## src/rtl/riscv_ctrl_pkg.sv

```systemverilog
// Shared encodings for the multicycle RISC-V control unit: FSM states,
// ULA operations, opcodes and datapath mux selects.
package riscv_ctrl_pkg;

    typedef enum logic [3:0] {
        S_IDLE,
        S_FETCH,
        S_DECODE,
        S_MEMADR,
        S_MEMREAD,
        S_MEMWB,
        S_MEMWRITE,
        S_EXECR,
        S_EXECI,
        S_ALUWB,
        S_BRANCH,
        S_JAL,
        S_TRAP
    } state_t;

    localparam logic [3:0] ULA_ADD = 4'b0000;
    localparam logic [3:0] ULA_SUB = 4'b0001;
    localparam logic [3:0] ULA_AND = 4'b0010;
    localparam logic [3:0] ULA_OR  = 4'b0011;
    localparam logic [3:0] ULA_SLT = 4'b0101;
    localparam logic [3:0] ULA_XOR = 4'b0111;
    localparam logic [3:0] ULA_SRL = 4'b1000;

    localparam logic [6:0] OP_LOAD   = 7'b0000011;
    localparam logic [6:0] OP_STORE  = 7'b0100011;
    localparam logic [6:0] OP_R      = 7'b0110011;
    localparam logic [6:0] OP_I      = 7'b0010011;
    localparam logic [6:0] OP_BRANCH = 7'b1100011;
    localparam logic [6:0] OP_JAL    = 7'b1101111;

    localparam logic [1:0] IMM_I = 2'b00;
    localparam logic [1:0] IMM_S = 2'b01;
    localparam logic [1:0] IMM_B = 2'b10;
    localparam logic [1:0] IMM_J = 2'b11;

    localparam logic [1:0] RES_ALUOUT = 2'b00;
    localparam logic [1:0] RES_DATA   = 2'b01;
    localparam logic [1:0] RES_ULA    = 2'b10;

    localparam logic [1:0] SRCA_PC    = 2'b00;
    localparam logic [1:0] SRCA_OLDPC = 2'b01;
    localparam logic [1:0] SRCA_RS1   = 2'b10;

    localparam logic [1:0] SRCB_RS2  = 2'b00;
    localparam logic [1:0] SRCB_IMM  = 2'b01;
    localparam logic [1:0] SRCB_FOUR = 2'b10;

    function automatic logic [1:0] imm_for_op(input logic [6:0] op);
        case (op)
            OP_STORE:  return IMM_S;
            OP_BRANCH: return IMM_B;
            OP_JAL:    return IMM_J;
            default:   return IMM_I;
        endcase
    endfunction

endpackage

```

## src/rtl/ula_decoder.sv

```systemverilog
// Combinational op/funct3/funct7 to ULA operation decoder with a legality flag
// for R-type, I-type ALU and branch instructions.
module ula_decoder
    import riscv_ctrl_pkg::*;
(
    input  logic [6:0] op,
    input  logic [2:0] funct3,
    input  logic [6:0] funct7,
    output logic [3:0] ula_control,
    output logic       legal
);

    always_comb begin
        ula_control = ULA_ADD;
        legal       = 1'b0;
        case (op)
            OP_R: begin
                case (funct3)
                    3'b000: begin
                        if (funct7 == 7'b0000000) begin
                            ula_control = ULA_ADD;
                            legal       = 1'b1;
                        end else if (funct7 == 7'b0100000) begin
                            ula_control = ULA_SUB;
                            legal       = 1'b1;
                        end
                    end
                    3'b111: begin ula_control = ULA_AND; legal = 1'b1; end
                    3'b110: begin ula_control = ULA_OR;  legal = 1'b1; end
                    3'b010: begin ula_control = ULA_SLT; legal = 1'b1; end
                    3'b101: begin
                        if (funct7 == 7'b0000000) begin
                            ula_control = ULA_SRL;
                            legal       = 1'b1;
                        end
                    end
                    default: ;
                endcase
            end
            OP_I: begin
                case (funct3)
                    3'b000: begin ula_control = ULA_ADD; legal = 1'b1; end
                    3'b110: begin ula_control = ULA_OR;  legal = 1'b1; end
                    3'b100: begin ula_control = ULA_XOR; legal = 1'b1; end
                    3'b111: begin ula_control = ULA_AND; legal = 1'b1; end
                    default: ;
                endcase
            end
            OP_BRANCH: begin
                // Comparison is always a subtract; only beq/bne are supported.
                ula_control = ULA_SUB;
                legal       = (funct3 == 3'b000) || (funct3 == 3'b001);
            end
            default: ;
        endcase
    end

endmodule

```

## src/rtl/riscv_multicycle_ctrl.sv

```systemverilog
// Multicycle RISC-V control unit: Moore FSM sequencing fetch, decode, execute,
// memory and writeback with memory wait handshake and illegal-instruction trap.
module riscv_multicycle_ctrl
    import riscv_ctrl_pkg::*;
#(
    parameter int ULACTRL_W   = 4,
    parameter int MEM_WAIT    = 1,
    parameter int TRAP_STICKY = 1
) (
    input  logic                 clk,
    input  logic                 rst_n,
    input  logic [6:0]           op,
    input  logic [2:0]           funct3,
    input  logic [6:0]           funct7,
    input  logic                 zero,
    input  logic                 mem_ready,
    output logic                 pc_write,
    output logic                 adr_src,
    output logic                 mem_write,
    output logic                 ir_write,
    output logic                 reg_write,
    output logic [1:0]           result_src,
    output logic [1:0]           ula_src_a,
    output logic [1:0]           ula_src_b,
    output logic [1:0]           imm_src,
    output logic [ULACTRL_W-1:0] ula_control,
    output logic                 illegal,
    output logic                 instr_done
);

    state_t     state_reg;
    state_t     state_next;
    logic       ready;
    logic [3:0] dec_ula;
    logic       dec_legal;
    logic [3:0] ula_op;

    assign ready = (MEM_WAIT != 0) ? mem_ready : 1'b1;

    ula_decoder u_ula_decoder (
        .op          (op),
        .funct3      (funct3),
        .funct7      (funct7),
        .ula_control (dec_ula),
        .legal       (dec_legal)
    );

    always_ff @(posedge clk) begin
        if (!rst_n) begin
            state_reg <= S_IDLE;
        end else begin
            state_reg <= state_next;
        end
    end

    always_comb begin
        state_next = state_reg;
        pc_write   = 1'b0;
        adr_src    = 1'b0;
        mem_write  = 1'b0;
        ir_write   = 1'b0;
        reg_write  = 1'b0;
        result_src = RES_ALUOUT;
        ula_src_a  = SRCA_PC;
        ula_src_b  = SRCB_RS2;
        imm_src    = IMM_I;
        ula_op     = ULA_ADD;
        illegal    = 1'b0;
        instr_done = 1'b0;
        case (state_reg)
            S_IDLE: state_next = S_FETCH;
            S_FETCH: begin
                // PC+4 is computed and latched in the same cycle the IR loads.
                ula_src_b  = SRCB_FOUR;
                result_src = RES_ULA;
                ir_write   = ready;
                pc_write   = ready;
                if (ready) state_next = S_DECODE;
            end
            S_DECODE: begin
                ula_src_a = SRCA_OLDPC;
                ula_src_b = SRCB_IMM;
                imm_src   = imm_for_op(op);
                case (op)
                    OP_LOAD, OP_STORE: state_next = S_MEMADR;
                    OP_R:              state_next = S_EXECR;
                    OP_I:              state_next = S_EXECI;
                    OP_BRANCH:         state_next = S_BRANCH;
                    OP_JAL:            state_next = S_JAL;
                    default:           state_next = S_TRAP;
                endcase
            end
            S_MEMADR: begin
                ula_src_a  = SRCA_RS1;
                ula_src_b  = SRCB_IMM;
                state_next = (op == OP_LOAD) ? S_MEMREAD : S_MEMWRITE;
            end
            S_MEMREAD: begin
                adr_src = 1'b1;
                if (ready) state_next = S_MEMWB;
            end
            S_MEMWB: begin
                result_src = RES_DATA;
                reg_write  = 1'b1;
                instr_done = 1'b1;
                state_next = S_FETCH;
            end
            S_MEMWRITE: begin
                adr_src    = 1'b1;
                mem_write  = 1'b1;
                instr_done = ready;
                if (ready) state_next = S_FETCH;
            end
            S_EXECR: begin
                ula_src_a  = SRCA_RS1;
                ula_src_b  = SRCB_RS2;
                ula_op     = dec_ula;
                state_next = dec_legal ? S_ALUWB : S_TRAP;
            end
            S_EXECI: begin
                ula_src_a  = SRCA_RS1;
                ula_src_b  = SRCB_IMM;
                ula_op     = dec_ula;
                state_next = dec_legal ? S_ALUWB : S_TRAP;
            end
            S_ALUWB: begin
                reg_write  = 1'b1;
                instr_done = 1'b1;
                state_next = S_FETCH;
            end
            S_BRANCH: begin
                ula_src_a = SRCA_RS1;
                ula_src_b = SRCB_RS2;
                ula_op    = dec_ula;
                if (dec_legal) begin
                    pc_write   = ((funct3 == 3'b000) && zero) ||
                                 ((funct3 == 3'b001) && !zero);
                    instr_done = 1'b1;
                    state_next = S_FETCH;
                end else begin
                    state_next = S_TRAP;
                end
            end
            S_JAL: begin
                // Target from DECODE sits in ALUOut; this cycle forms the link value.
                ula_src_a  = SRCA_OLDPC;
                ula_src_b  = SRCB_FOUR;
                pc_write   = 1'b1;
                state_next = S_ALUWB;
            end
            S_TRAP: begin
                illegal    = 1'b1;
                state_next = (TRAP_STICKY != 0) ? S_TRAP : S_FETCH;
            end
            default: state_next = S_IDLE;
        endcase
    end

    assign ula_control = ULACTRL_W'(ula_op);

endmodule

```

## config.mk

```make
export PLATFORM = ihp-sg13g2
export DESIGN_NAME = riscv_multicycle_ctrl
export DESIGN_NICKNAME = d
export VERILOG_FILES = /design/src/rtl/riscv_ctrl_pkg.sv /design/src/rtl/ula_decoder.sv /design/src/rtl/riscv_multicycle_ctrl.sv
export SDC_FILE = /design/constraint.sdc
export NUM_CORES = 1
export LEC_CHECK = 0
export ABC_AREA = 1
export BUFFER_PORTS_ARGS = -buffer_cell sg13g2_buf_2
export CAP_MARGIN = 5
export CORE_UTILIZATION = 35
export CTS_CLUSTER_DIAMETER = 150
export DETAILED_ROUTE_END_ITERATION = 6
export SLEW_MARGIN = 25
export SYNTH_ARGS = -nofsm -noshare
export SYNTH_HDL_FRONTEND = slang
export SYNTH_SLANG_ARGS = --single-unit
export TNS_END_PERCENT = 20
```

## constraint.sdc

```tcl
create_clock -name clk -period 2.3 [get_ports clk]
set_input_delay 0.345 -clock clk [delete_from_list [all_inputs] [get_ports clk]]
set_output_delay 0.345 -clock clk [all_outputs]
set_load 0.02 [all_outputs]
```

# Word-level counts from Yosys, hierarchy flattened

Index checks and enable logic that the tools add are counted.
W data, S select, Z words.

Logic and storage cells: 85
Register bits after elaboration: 4
Bits of input ports: 21
Bits in writable memories: 0
Memory bits (read-only): 0
Memories kept: 0
Output and inout port bits: 19
Bits in latches: 0

Divide/modulo/power cells: 0
Shifts and indexed selects: 0
Equal/unequal tests: 28
Order comparisons: 0
Multiply operators: 0
Bitwise gates (word level): 0
Reductions and logical operators: 21
Add/sub/neg operators: 0
Mux-type cells: 35

Operators with widths:

| cell                 | number |
|---|---|
| $pmux W4 S10         | 1 |
| $pmux W4 S5          | 2 |
| $mux W4              | 7 |
| $eq A7 B6 Y1 const B | 3 |
| $eq A4 B4 Y1 const B | 5 |
| $eq A4 B3 Y1 const B | 4 |
| $eq A7 B7 Y1 const B | 2 |
| $eq A3 B3 Y1 const B | 4 |
| $mux W1              | 12 |
| $pmux W1 S3          | 4 |
| $pmux W2 S2          | 3 |
| $pmux W4 S3          | 1 |
| $reduce_or A2 Y1     | 6 |
| $reduce_or A3 Y1     | 4 |
| $pmux W3 S3          | 1 |
| $eq A4 B2 Y1 const B | 2 |
| $reduce_or A4 Y1     | 2 |
| $eq A7 B2 Y1 const B | 1 |
| $eq A7 B5 Y1 const B | 1 |
| $logic_not A7 Y1     | 1 |
| $ne A2 B2 Y1 const B | 3 |
| $pmux W2 S3          | 1 |
| $eq A4 B1 Y1 const B | 1 |
| $logic_not A4 Y1     | 1 |
| 9 further kinds      | 12 |

# Longest topological paths before layout

Gate-level depths: netlist of run 1.

Depth in word-level cells: 7
Depth in mapped cells: 11
Mapped depth without buffers: 11

# Cells and area by module

A second synthesis of run 1 with hierarchy kept.

Cells, all modules: 183
Area total of the unflattened synthesis: 1819.8 um^2

Modules (own cells, without submodules):

| module                | instances | area each (um^2) | cells each | sequential area each (um^2) |
|---|---|---|---|---|
| riscv_multicycle_ctrl | 1         | 1295.5           | 122        | 196.0 |
| ula_decoder           | 1         | 524.4            | 61         | 0.0 |

# Worst setup path before layout of run 1

OpenSTA, ideal clock, no wires.

Path type: in2out
Start: input op[2]
End: output pc_write
Path buffers: 0
Data arrival time: 1.122 ns
Stages: 9
Slack: 0.833 ns
Cells stage by stage: inv_2 > nand2_2 > nor2_2 > nand3_1 > nor2_1 > nor3_1 > nand2_2 > nand2_2 > o21ai_1

Longest elaborated chain between the ends: 4
Elaborated cells on any way between the ends: 6
Classes of those cells: eq/ne (3); mux (3)

Ends and longest elaborated chain:

| what                                 | RTL line                     | text |
|---|---|---|
| start: declaration                   | riscv_multicycle_ctrl.sv:12  | `input logic [6:0] op,` |
| $eq A7 B7 Y1 (tied with other cells) | ula_decoder.sv:16            | `case (op)` |
| $pmux W1 S3 *                        | ula_decoder.sv:16            |  |
| $mux W1 *                            | riscv_multicycle_ctrl.sv:135 | `if (dec_legal) begin` |
| $pmux W1 S3 *                        | riscv_multicycle_ctrl.sv:70  | `case (state_reg)` |
| end: declaration                     | riscv_multicycle_ctrl.sv:17  | `output logic pc_write,` |

Every way passes the cells marked *; elsewhere a longest branch is shown, timed or not.

# Worst setup path in the final report of run 1

Same ends and word-level chain as after synthesis.

==> metrics.md, run 1 <==
| Metric | Value |
|---|---|
| Worst slew margin | `about nine tenths` |
| CP max FO | `6` |
| Worst slew pin tran | `between 200 and 300 ps` |
| First-pass GRT wire length | `between 5 and 6 mm` |
| Cell count after synthesis | `149` |
| Hold Path End | `state_reg[1]` |
| Fraction of layout cells with a size suffix above 1 | `31.4%` |
| RSZ-0062 raised after global routing | `no` |
| Yosys top cell by area | `dfrbpq_1` |
| Die width | `around 100 µm` |
| Initial antenna violation count | `0` |
| Synthesized area | `~1400 µm²` |
| Clock skew | `2.02 ps` |
| Synth Warn # | `1` |
| Clk sink count | `4` |
| Drt pass-1 iters | `4` |
| Internal Power | `around 290 µW` |
| DP Wirelength | `3.17 mm` |
| # Taps | `0` |
| Die height | `slightly below 100 µm` |
| Hold Startpoint | `state_reg[1]` |
| Final setup TNS | `0 ps` |
| Max-fanout violation count | `0` |
| Critical Path RT | `between 1500 and 2000 ps` |
| Sw Pwr | `~270 µW` |
| Synth top area cells | `dfrbpq_1 (14%), nand2_1 (14%), nor2_1 (13%)` |
| Max reg flops | `4` |
| CP Class | `input pin to output pin` |
| Tmin final | `~1700 ps` |
| Slew Viols, Final | `0` |
| Pwr Density | `roughly 320 nW/µm²` |
| Nature of the critical path startpoint | `input pin` |
| Number of global-route vias before repair | `994` |
| Post-CTS Setup Inserts | `0` |
| Fin crit share | `around 74%` |
| Switching share of power | `~48%` |
| P_leak | `roughly 0.13 µW` |
| HP Class | `register to register` |
| IO Pins | `40` |
| Port Buf Inserts | `39` |
| DRT Wirelength | `between 3 and 4 mm` |
| DIE AREA | `around 9500 µm²` |
| Core area | `around 3700 µm²` |
| Clock power share | `around 7.5%` |
| Routed wire per std cell | `about 18 µm` |
| Synth unique cells | `21` |
| Initial Util | `between 30% and 40%` |
| Final Hold Vio Count | `0` |
| Hold path depth | `2` |
| Worst flop-to-flop path endpoint | `state_reg[2]` |
| Sequential power share | `between 20% and 30%` |
| CTS hold repair buffers | `0` |
| CTS max path bufs | `2` |
| Largest net degree at the start of global routing | `7` |
| MaxCap Viol Count | `0` |
| Post-synth top area share | `between 10% and 20%` |
| Worst r2r path cells | `7` |
| Post-DR vias/cell | `between 5 and 6` |
| Diode count | `0` |
| Post-route ant nets | `0` |
| Comb power frac | `between 60% and 70%` |
| CTS tree | `done` |
| Register bit total from synthesis | `4` |
| Cts repair resizes | `0` |
| CP Data Arrival Time | `between 1000 and 1500 ps` |
| Syn Area/Cell | `roughly 9.2 µm²` |
| Final-layout fill cell count | `253` |
| Drt first-iter violations | `between 50 and 60` |
| Final #Nets | `around 220` |
| Residual DRC | `0` |
| Reg-to-Reg Start | `state_reg[2]` |
| CTS clk-pin slew, worst paths | `~30 ps` |
| Max Fclk | `589 MHz` |
| GRT overflow | `0` |
| TritonCTS buffer count | `3` |
| Peak VDD IR | `roughly 3100 µV` |
| Number of H-tree levels | `1` |
| Crit end category | `output pin` |
| Via count | `about 990` |
| Post-synthesis sequential area ratio | `between 10% and 20%` |
| R2R Setup Slk | `1150 ps` |
| P&R area growth vs syn | `29.3%` |
| Run status | `finished clean` |
| Clk root buf | `buf_2` |
| GPL Wtd Cong | `0.463` |
| Final core utilization | `between 40% and 50%` |
| Rows | `16` |
| Skew-Pair Late Insertion Delay | `around 130 ps` |
| GRT Overall Usage | `between 5 and 6%` |
| Setup violators final | `0` |
==> Yosys cell counts <==
master    instances
inv_1            26
nand2_1          26
nor2_1           25
a21oi_1          12
nand3_1          11
nor3_1            9
nand2_2           7
nor2_2            5
o21ai_1           5
dfrbpq_1          4
inv_2             4
nor2b_1           4
a221oi_1          2
nand4_1           2
a21o_1            1
a21oi_2           1
and3_1            1
inv_4             1
nand2b_1          1
nor3_2            1
tiehi             1
==> power by group through the flow <==
stage / registers, µW / logic [µW] / clock network [µW]
3_5_place_dp: 158 / 365 / 0
5_1_grt: 160 / 411 / 50.0
4_1_cts: 157 / 367 / 43.7
2_1_floorplan: 154 / 249 / 0
3_3_place_gp: 158 / 363 / 0
6_report: 158 / 363 / 42.5
==> cells in the final DEF (no fill, tap or decap), drive strengths merged, types with 2 or more instances in the layout <==
cell / netlist / routed
buf: 0 / 42
nand2: 33 / 33
inv: 31 / 31
nor2: 30 / 30
a21oi: 13 / 13
nand3: 11 / 11
nor3: 10 / 10
o21ai: 5 / 5
nor2b: 4 / 4
dfrbpq: 4 / 4
tiehi: 1 / 4
nand4: 2 / 2
a221oi: 2 / 2
==> layer usage <==
layer	GRT usage (%)	wire [µm]	part of all wire (%)	vias up
Metal5	0	0	0	-
Metal4	0	55	1.6	0
Metal3	7.89	1510	43	12
Metal2	13.6	1960	56	420
Metal1	-	-	-	559
==> critical path, cell delays in order <==
cell     delay [ps]
buf_2            70
inv_2            40
nand2_2          50
nor2_2          100
nand3_1         250
nor2_1          110
nor3_1           80
nand2_2          50
nand2_2          50
o21ai_1          90
buf_2           120
==> worst max path at each step <==
stage	start	end	slack, ps	depth (start not counted)
3_3_place_gp	op[3]	pc_write	690	11
4_1_cts	op[3]	pc_write	630	11
3_5_place_dp	op[3]	pc_write	630	11
5_1_grt	op[3]	pc_write	470	11
2_1_floorplan	op[2]	pc_write	830	9
6_report	op[2]	pc_write	600	11
==> layout make-up <==
cell class / count / area (µm²) / area share (%)
multi-input cells: 113 / 989 / 55.7
repair buffers: 39 / 354 / 19.9
flip-flops and latches: 4 / 196 / 11.0
inverters: 31 / 181 / 10.2
tie cells: 4 / 29.0 / 1.63
clock buffers: 3 / 27.2 / 1.53
==> metrics by stage <==
stage / power, µW / hold WS [ps] / instance area (µm²) / cells / worst slack, ps
global route: 621 / 383 / 1780 / 194 / 475
finish: 563 / 376 / 1780 / 194 / 602
CTS: 568 / 382 / 1780 / 194 / 626
global placement: 521 / 369 / 1750 / 191 / 693
detailed placement: 524 / 377 / 1750 / 191 / 630
floorplan: 403 / 333 / 1400 / 152 / 833
==> cells by family after synthesis <==
| logic type | after synthesis | synth area share, % |
|---|---|---|
| buffers and inverters | 31 | 13.2 |
| AO/OA/AOI/OAI | 21 | 15.3 |
| flip-flops | 4 | 14.3 |
| AND/OR/NAND/NOR | 92 | 56.7 |
| other | 1 | 0.528 |
(Power assumes the default switching activity.)
==> inputs of run 2 (changes only) <==
- ABC_AREA: 1 -> 0
- clock period: 2.3 -> 1.4 ns (I/O delays scaled with it)
==> run 2 against run 1 <==
Count of clock-buffer cells in the layout stayed put. First-iteration DRC count is 96% higher. Sequential power is 75% higher. Combinational power is 120% higher. Critical path depth is 4 lower. Area after synthesis is 20% higher. Utilization is 0.83 points higher.
==> metrics.md, run 2 <==
| Metric | Value |
|---|---|
| CTS tree | `done` |
| Clock power share | `6.2% (-1.3 points)` |
| R2R Setup Slk | `210 ps (-940 ps)` |
| Post-synthesis sequential area ratio | `11.9% (-2.4 points)` |
| RSZ-0062 raised after global routing | `yes` |
| CP Cell Sequence | `buf_2 > nor2_1 > nand4_1 > nor3_2 > or3_1 > a21o_1 > buf_2` |
| CTS max path bufs | `2 (unchanged)` |
| Post-route ant nets | `0 (unchanged)` |
| CP Data Arrival Time | `1120 ps (-230 ps)` |
| Commonest non-fill, non-tap cells in the layout | `buf_2 (43), nor2_1 (20), buf_1 (20), nand2_1 (14), a21oi_1 (11)` |
| Run status | `finished clean` |
| Max-fanout violation count | `0 (unchanged)` |
| Final core utilization | `48.3% (+0.83 points)` |
| Reg-to-Reg Start | `state_reg[2]` |
| Peak VDD IR | `2730 µV (-12%)` |
| Synth top area cells | `dfrbpq_1 (12%), nor2_1 (8.8%), nand2_1 (7.0%)` |
| CP Class | `input pin to output pin` |
| Routed wire per std cell | `21.4 µm (+18%)` |
| DRT Wirelength | `4.50 mm (+28%)` |
| Initial antenna violation count | `0 (unchanged)` |
| Die width | `104 µm (+6.1%)` |
| Initial Util | `37.7% (+0.98 points)` |
| Metal4 WL | `212 µm (+290%)` |
| Worst r2r path cells | `6 (-1)` |
| Drt first-iter violations | `108 (+96%)` |
| Worst slew margin | `90.4% (+0.72 points)` |
| Residual DRC | `0 (unchanged)` |
| Sw Pwr | `540 µW (+100%)` |
| TritonCTS buffer count | `3 (unchanged)` |
| Die height | `104 µm (+6.1%)` |
| Switching share of power | `47.4% (-0.30 points)` |
| Final Hold Vio Count | `0 (unchanged)` |
| Yosys top cell by area | `dfrbpq_1` |
| Number of global-route vias before repair | `1245 (+25%)` |
| Clk sink count | `4 (unchanged)` |
| P_leak | `0.146 µW (+14%)` |
| Final Non-Filler Cells | `210 (+8.2%)` |
| Syn Area/Cell | `10.8 µm² (+17%)` |
| Slowest cell on the critical path | `nand4_1` |
| Worst flop-to-flop path endpoint | `state_reg[3]` |
| Synth top cells by count | `nor2_1 (20), nand2_1 (16), a21oi_1 (11), nor3_1 (11)` |
| Metal2 WL | `2.45 mm (+25%)` |
| Inst Count DP | `201 (+5.2%)` |
| DP Area | `2020 µm² (+16%)` |
| # Taps | `0 (unchanged)` |
| DP Wirelength | `3.75 mm (+18%)` |
| GRT Overall Usage | `5.80% (+0.62 points)` |
| Hold Path End | `state_reg[2]` |
| HP Class | `input pin to register` |
| Core area | `4380 µm² (+17%)` |
| CTS hold repair buffers | `0 (unchanged)` |
| Final-layout fill cell count | `299 (+18%)` |
| Clk root buf | `buf_2` |
| Diode count | `0 (unchanged)` |
| Pre-CTS setup slack | `73.3 ps (-557 ps)` |
| Fraction of layout cells with a size suffix above 1 | `28.1% (-3.3 points)` |
| Most common cell after layout, fill and taps aside | `buf_2` |
| Cell repeated most along the worst path | `buf_2` |
| Hold path depth | `3 (+1)` |
| P&R area growth vs syn | `28.2%` |
| Crit end category | `output pin` |
| First-pass GRT wire length | `7.27 mm (+31%)` |
| Final Instance Area | `2110 µm² (+19%)` |
| MaxCap Viol Count | `0 (unchanged)` |
| DR WL Metal3 | `1.85 mm (+22%)` |
| Max Fclk | `~750 MHz` |
| Cell with the most instances after synthesis | `nor2_1` |
| Number of H-tree levels | `1 (unchanged)` |
| Internal Power | `600 µW (+100%)` |
| GRT overflow | `0 (unchanged)` |
| Crit-path max cell delay | `260 ps (about the same)` |
| Pwr Density | `539 nW/µm² (+70%)` |
| Synthesized area | `1650 µm² (+20%)` |
| Largest net degree at the start of global routing | `9 (+2)` |
| Tmin final | `about 1300 ps` |
| Drt pass-1 iters | `4 (unchanged)` |
| Sequential power share | `24.3% (-3.7 points)` |
| Via count | `1255 (+27%)` |
| Cell count after synthesis | `153 (+2.7%)` |
| Clock skew | `2.52 ps (+0.507 ps)` |
| Nature of the critical path startpoint | `input pin` |
| Post-synth top area share | `11.9% (-2.4 points)` |
| Post-DR vias/cell | `5.98 (+17%)` |
| IO Pins | `40 (unchanged)` |
| Comb power frac | `69.5% (+5.0 points)` |
| Hold Startpoint | `rst_n` |
| Synth unique cells | `34 (+62%)` |
| CP max FO | `3 (-3)` |
| Register bit total from synthesis | `4 (unchanged)` |
| Skew-Pair Late Insertion Delay | `140 ps (about the same)` |
| CTS clk-pin slew, worst paths | `30 ps (about the same)` |
| GPL Wtd Cong | `0.474 (+2.4%)` |
| Synth Warn # | `1 (unchanged)` |
| Fin crit share | `between 90 and 100%` |
| Port Buf Inserts | `39 (unchanged)` |
| Max reg flops | `4 (unchanged)` |
| Critical Path RT | `1190 ps (-770 ps)` |
| Final #Nets | `233 (+7.4%)` |
| Slew Viols, Final | `0 (unchanged)` |
| Worst slew pin tran | `240 ps (-18.1 ps)` |
| DIE AREA | `10700 µm² (+13%)` |
| Setup violators final | `0 (unchanged)` |
| Rows | `17 (+1)` |
| Post-route setup slack | `72.1 ps (-530 ps)` |
| Ys flop type | `dfrbpq_1` |
[run 2: changes by cell type in the layout (fill, tap and decap cells not counted), sizes merged, moves of 5 or more]
cell	delta
o21ai	+5
nor4	+6
nand2b	+9
nand2	-17
buf	+21
inv	-23
nor2	-9
[run 2: layer usage]
| metal | track usage (%) | part of all wire [%] |
|---|---|---|
| Metal2 | 15.7 | 54 |
| Metal4 | 0.137 | 4.7 |
| Metal3 | 8.35 | 41 |
| Metal5 | 0 | 0 |
[run 2: worst max path at each step]
stage | start | to | slack [ps] | cells after the start
floorplan | op[5] | instr_done | 240 | 6
global placement | op[4] | pc_write | 100 | 7
detailed placement | op[4] | pc_write | 70 | 7
CTS | state_reg[0] | ula_control[3] | 30 | 6
global route | op[4] | pc_write | -20 | 7
finish | op[2] | pc_write | 70 | 7
[run 2: layout make-up]
type                       count  area, µm²  share of cell area [%]
clock buffer                   3       27.2                    1.29
inverter                       8       45.4                    2.15
multi-input combinational    131       1300                    61.6
sequential                     4        201                    9.53
tie                            4       29.0                    1.37
timing repair buffer          60        508                    24.0
[run 2: cells by family after synthesis]
group | synth area share [%]
AOI/OAI and AO/OA | 19.1
buffers and inverters | 9.57
muxes | 2.20
DFF | 11.9
and+or+nand+nor | 54.1
other | 0.440
xor gates and xnor gates | 2.64
[run 2: timing repair]
item                                    in CTS  in global routing
endpoints found under the hold margin        0                  0
setup buffers                                0                  6
resized for setup                            0                  7
endpoints found under the setup margin       0                  7
[run 2: critical path, delay by kind of cell]
family | cells | cell delay (ps)
and+or+nand+nor | 4 | 640
buffers and inverters | 2 | 160
AOI/OAI and AO/OA | 1 | 100
[run 2: power by group through the flow]
| stage | clock, µW | combinational [µW] | sequential [µW] |
|---|---|---|---|
| 4_1_cts | 72.5 | 758 | 267 |
| 3_5_place_dp | 0 | 755 | 268 |
| 6_report | 70.9 | 792 | 277 |
| 3_3_place_gp | 0 | 745 | 268 |
| 2_1_floorplan | 0 | 551 | 237 |
| 5_1_grt | 78.8 | 884 | 283 |
[run 2: through the flow]
| step | TNS (ps) | total power [µW] | hold WS, ps |
|---|---|---|---|
| final | 0 | 1140 | 302 |
| after global routing | -34.8 | 1250 | 311 |
| after CTS | 0 | 1100 | 299 |
| after floorplan | 0 | 788 | 329 |
| after global placement | 0 | 1010 | 431 |
| after detailed placement | 0 | 1020 | 443 |
==> inputs of run 3 (changes only) <==
- MAX_ROUTING_LAYER: default -> Metal4
==> run 3 against run 2 <==
Die area unchanged. Setup slack improved by 3.8 ps. Combinational power hardly changed. Count of clock-buffer cells in the layout is the same. Routed wire length up 0.33%. First-iteration DRC count rose by 1.9%. Sequential cell count is the same. Critical path type unchanged. Clock power is 0.6% lower. Total power grew 0.27%. Non-clock buffer count stayed put. Critical path depth stayed put.
==> metrics.md, run 3 (synthesized netlist as in run 2, its figures left out) <==
| Metric | Value |
|---|---|
| Final-layout fill cell count | `299 (unchanged)` |
| Metal2 WL | `2.50 mm (+2.0%)` |
| GRT Overall Usage | `8.10% (+2.3 points)` |
| Number of global-route vias before repair | `1250 (+0.40%)` |
| Final #Nets | `233 (unchanged)` |
| Register area | `201 µm² (unchanged)` |
| Worst slew pin tran | `238 ps (-2.64 ps)` |
| Post-route setup slack | `75.8 ps (+3.78 ps)` |
| Final setup TNS | `0 ps (unchanged)` |
| Max-fanout violation count | `0 (unchanged)` |
| Crit end category | `output pin` |
| Port Buf Inserts | `39 (unchanged)` |
| # Taps | `0 (unchanged)` |
| Pwr Density | `541 nW/µm² (+0.27%)` |
| Slew Viols, Final | `0 (unchanged)` |
| Post-DR vias/cell | `5.92 (-0.88%)` |
| GRT overflow | `0 (unchanged)` |
| Commonest non-fill, non-tap cells in the layout | `buf_2 (43), nor2_1 (20), buf_1 (20), nand2_1 (14), a21oi_1 (11)` |
| Residual DRC | `0 (unchanged)` |
| Die width | `104 µm (unchanged)` |
| TritonCTS buffer count | `3 (unchanged)` |
| Drt first-iter violations | `110 (+1.9%)` |
| Multi-input gate area | `1300 µm² (unchanged)` |
| Drt pass-1 iters | `4 (unchanged)` |
| Die height | `104 µm (unchanged)` |
| Max reg flops | `4 (unchanged)` |
| Max Fclk | `755 MHz (+0.29%)` |
| Setup violators final | `0 (unchanged)` |
| Peak VDD IR | `2700 µV (-1.4%)` |
| GPL Wtd Cong | `0.586 (+24%)` |
| Core area | `4380 µm² (unchanged)` |
| Clk sink count | `4 (unchanged)` |
| RSZ-0062 raised after global routing | `yes` |
| Post-route ant nets | `0 (unchanged)` |
| CTS tree | `done` |
| Most common cell after layout, fill and taps aside | `buf_2` |
| P_leak | `0.146 µW (unchanged)` |
| Initial antenna violation count | `0 (unchanged)` |
| Number of H-tree levels | `1 (unchanged)` |
| Tmin final | `1320 ps (-3.78 ps)` |
| Fraction of layout cells with a size suffix above 1 | `28.1% (unchanged)` |
| Critical Path RT | `1190 ps (about the same)` |
| Largest net degree at the start of global routing | `9 (unchanged)` |
| Min Hold Slack | `302 ps (-0.153 ps)` |
| Via count | `1244 (-0.88%)` |
| CP max FO | `3 (unchanged)` |
| DP Wirelength | `3.75 mm (unchanged)` |
| DR WL Metal3 | `1.88 mm (+1.7%)` |
| Final Hold Vio Count | `0 (unchanged)` |
| MaxCap Viol Count | `0 (unchanged)` |
| Final Non-Filler Cells | `210 (unchanged)` |
| HP Class | `input pin to register` |
| Clock skew | `1.59 ps (-0.930 ps)` |
| DP Area | `2020 µm² (unchanged)` |
| DIE AREA | `10700 µm² (unchanged)` |
| CTS hold repair buffers | `0 (unchanged)` |
| Fin crit share | `94.6% (-0.27 points)` |
| Inst Count DP | `201 (unchanged)` |
| Final Instance Area | `2110 µm² (unchanged)` |
| Routed wire per std cell | `21.5 µm (+0.33%)` |
| Rows | `17 (unchanged)` |
| Worst slew margin | `90.5% (+0.11 points)` |
| DRT Wirelength | `4.52 mm (+0.33%)` |
| Nature of the critical path startpoint | `input pin` |
| Initial Util | `37.7% (unchanged)` |
| CP Class | `input pin to output pin` |
| CTS max path bufs | `2 (unchanged)` |
| CTS clk-pin slew, worst paths | `30 ps (about the same)` |
| P&R area growth vs syn | `28.2% (unchanged)` |
| Pre-CTS setup slack | `73.3 ps (unchanged)` |
| CP Data Arrival Time | `1110 ps (about the same)` |
| Diode count | `0 (unchanged)` |
| First-pass GRT wire length | `7.30 mm (+0.39%)` |
| Skew-Pair Late Insertion Delay | `140 ps (about the same)` |
| Run status | `finished clean` |
| Metal4 WL | `148 µm (-30%)` |
| IO Pins | `40 (unchanged)` |
| Clk root buf | `buf_2` |
run 3: per-stage QoR:
step                      power (µW)  util (%)
final                           1140      48.3
after detailed placement        1020      46.1
after global routing            1250      48.3
after floorplan                  788         -
after global placement          1010      46.1
after CTS                       1100      46.8
run 3: report_power, final:
part	total [µW]	switching [µW]	internal, µW
Clock	70.5	28.6	41.8
Sequential	278	49.7	229
Combinational	794	465	330
run 3: final timing paths:
kind,startpoint,endpoint,slack (ps),cells after the start
worst min-delay path,rst_n,state_reg[2],300,3
worst max-delay path,op[2],pc_write,80,7
worst min register to register,state_reg[2],state_reg[3],480,2
worst max register to register,state_reg[2],state_reg[3],200,6
run 3: routing by layer:
layer	up-vias	part of all wire (%)	GRT usage, %
Metal5	-	0	-
Metal4	0	3.3	0.137
Metal3	33	42	8.35
Metal2	565	55	15.7
Metal1	646	-	-
run 3: worst max-delay path: stages:
cell,delay (ps)
buf_2,60
nor2_1,90
nand4_1,250
nor3_2,160
or3_1,130
a21o_1,100
buf_2,100
run 3: cell type report:
cell class	count	share of cell area [%]
clock buffer	3	1.29
sequential	4	9.53
multi-input combinational	131	61.6
inverter	8	2.15
timing repair buffer	60	24.0
tie	4	1.37
run 3: repair_timing:
action,4_1_cts,5_1_grt
setup buffers,0,6
endpoints found under the setup margin,0,7
resized for setup,0,7
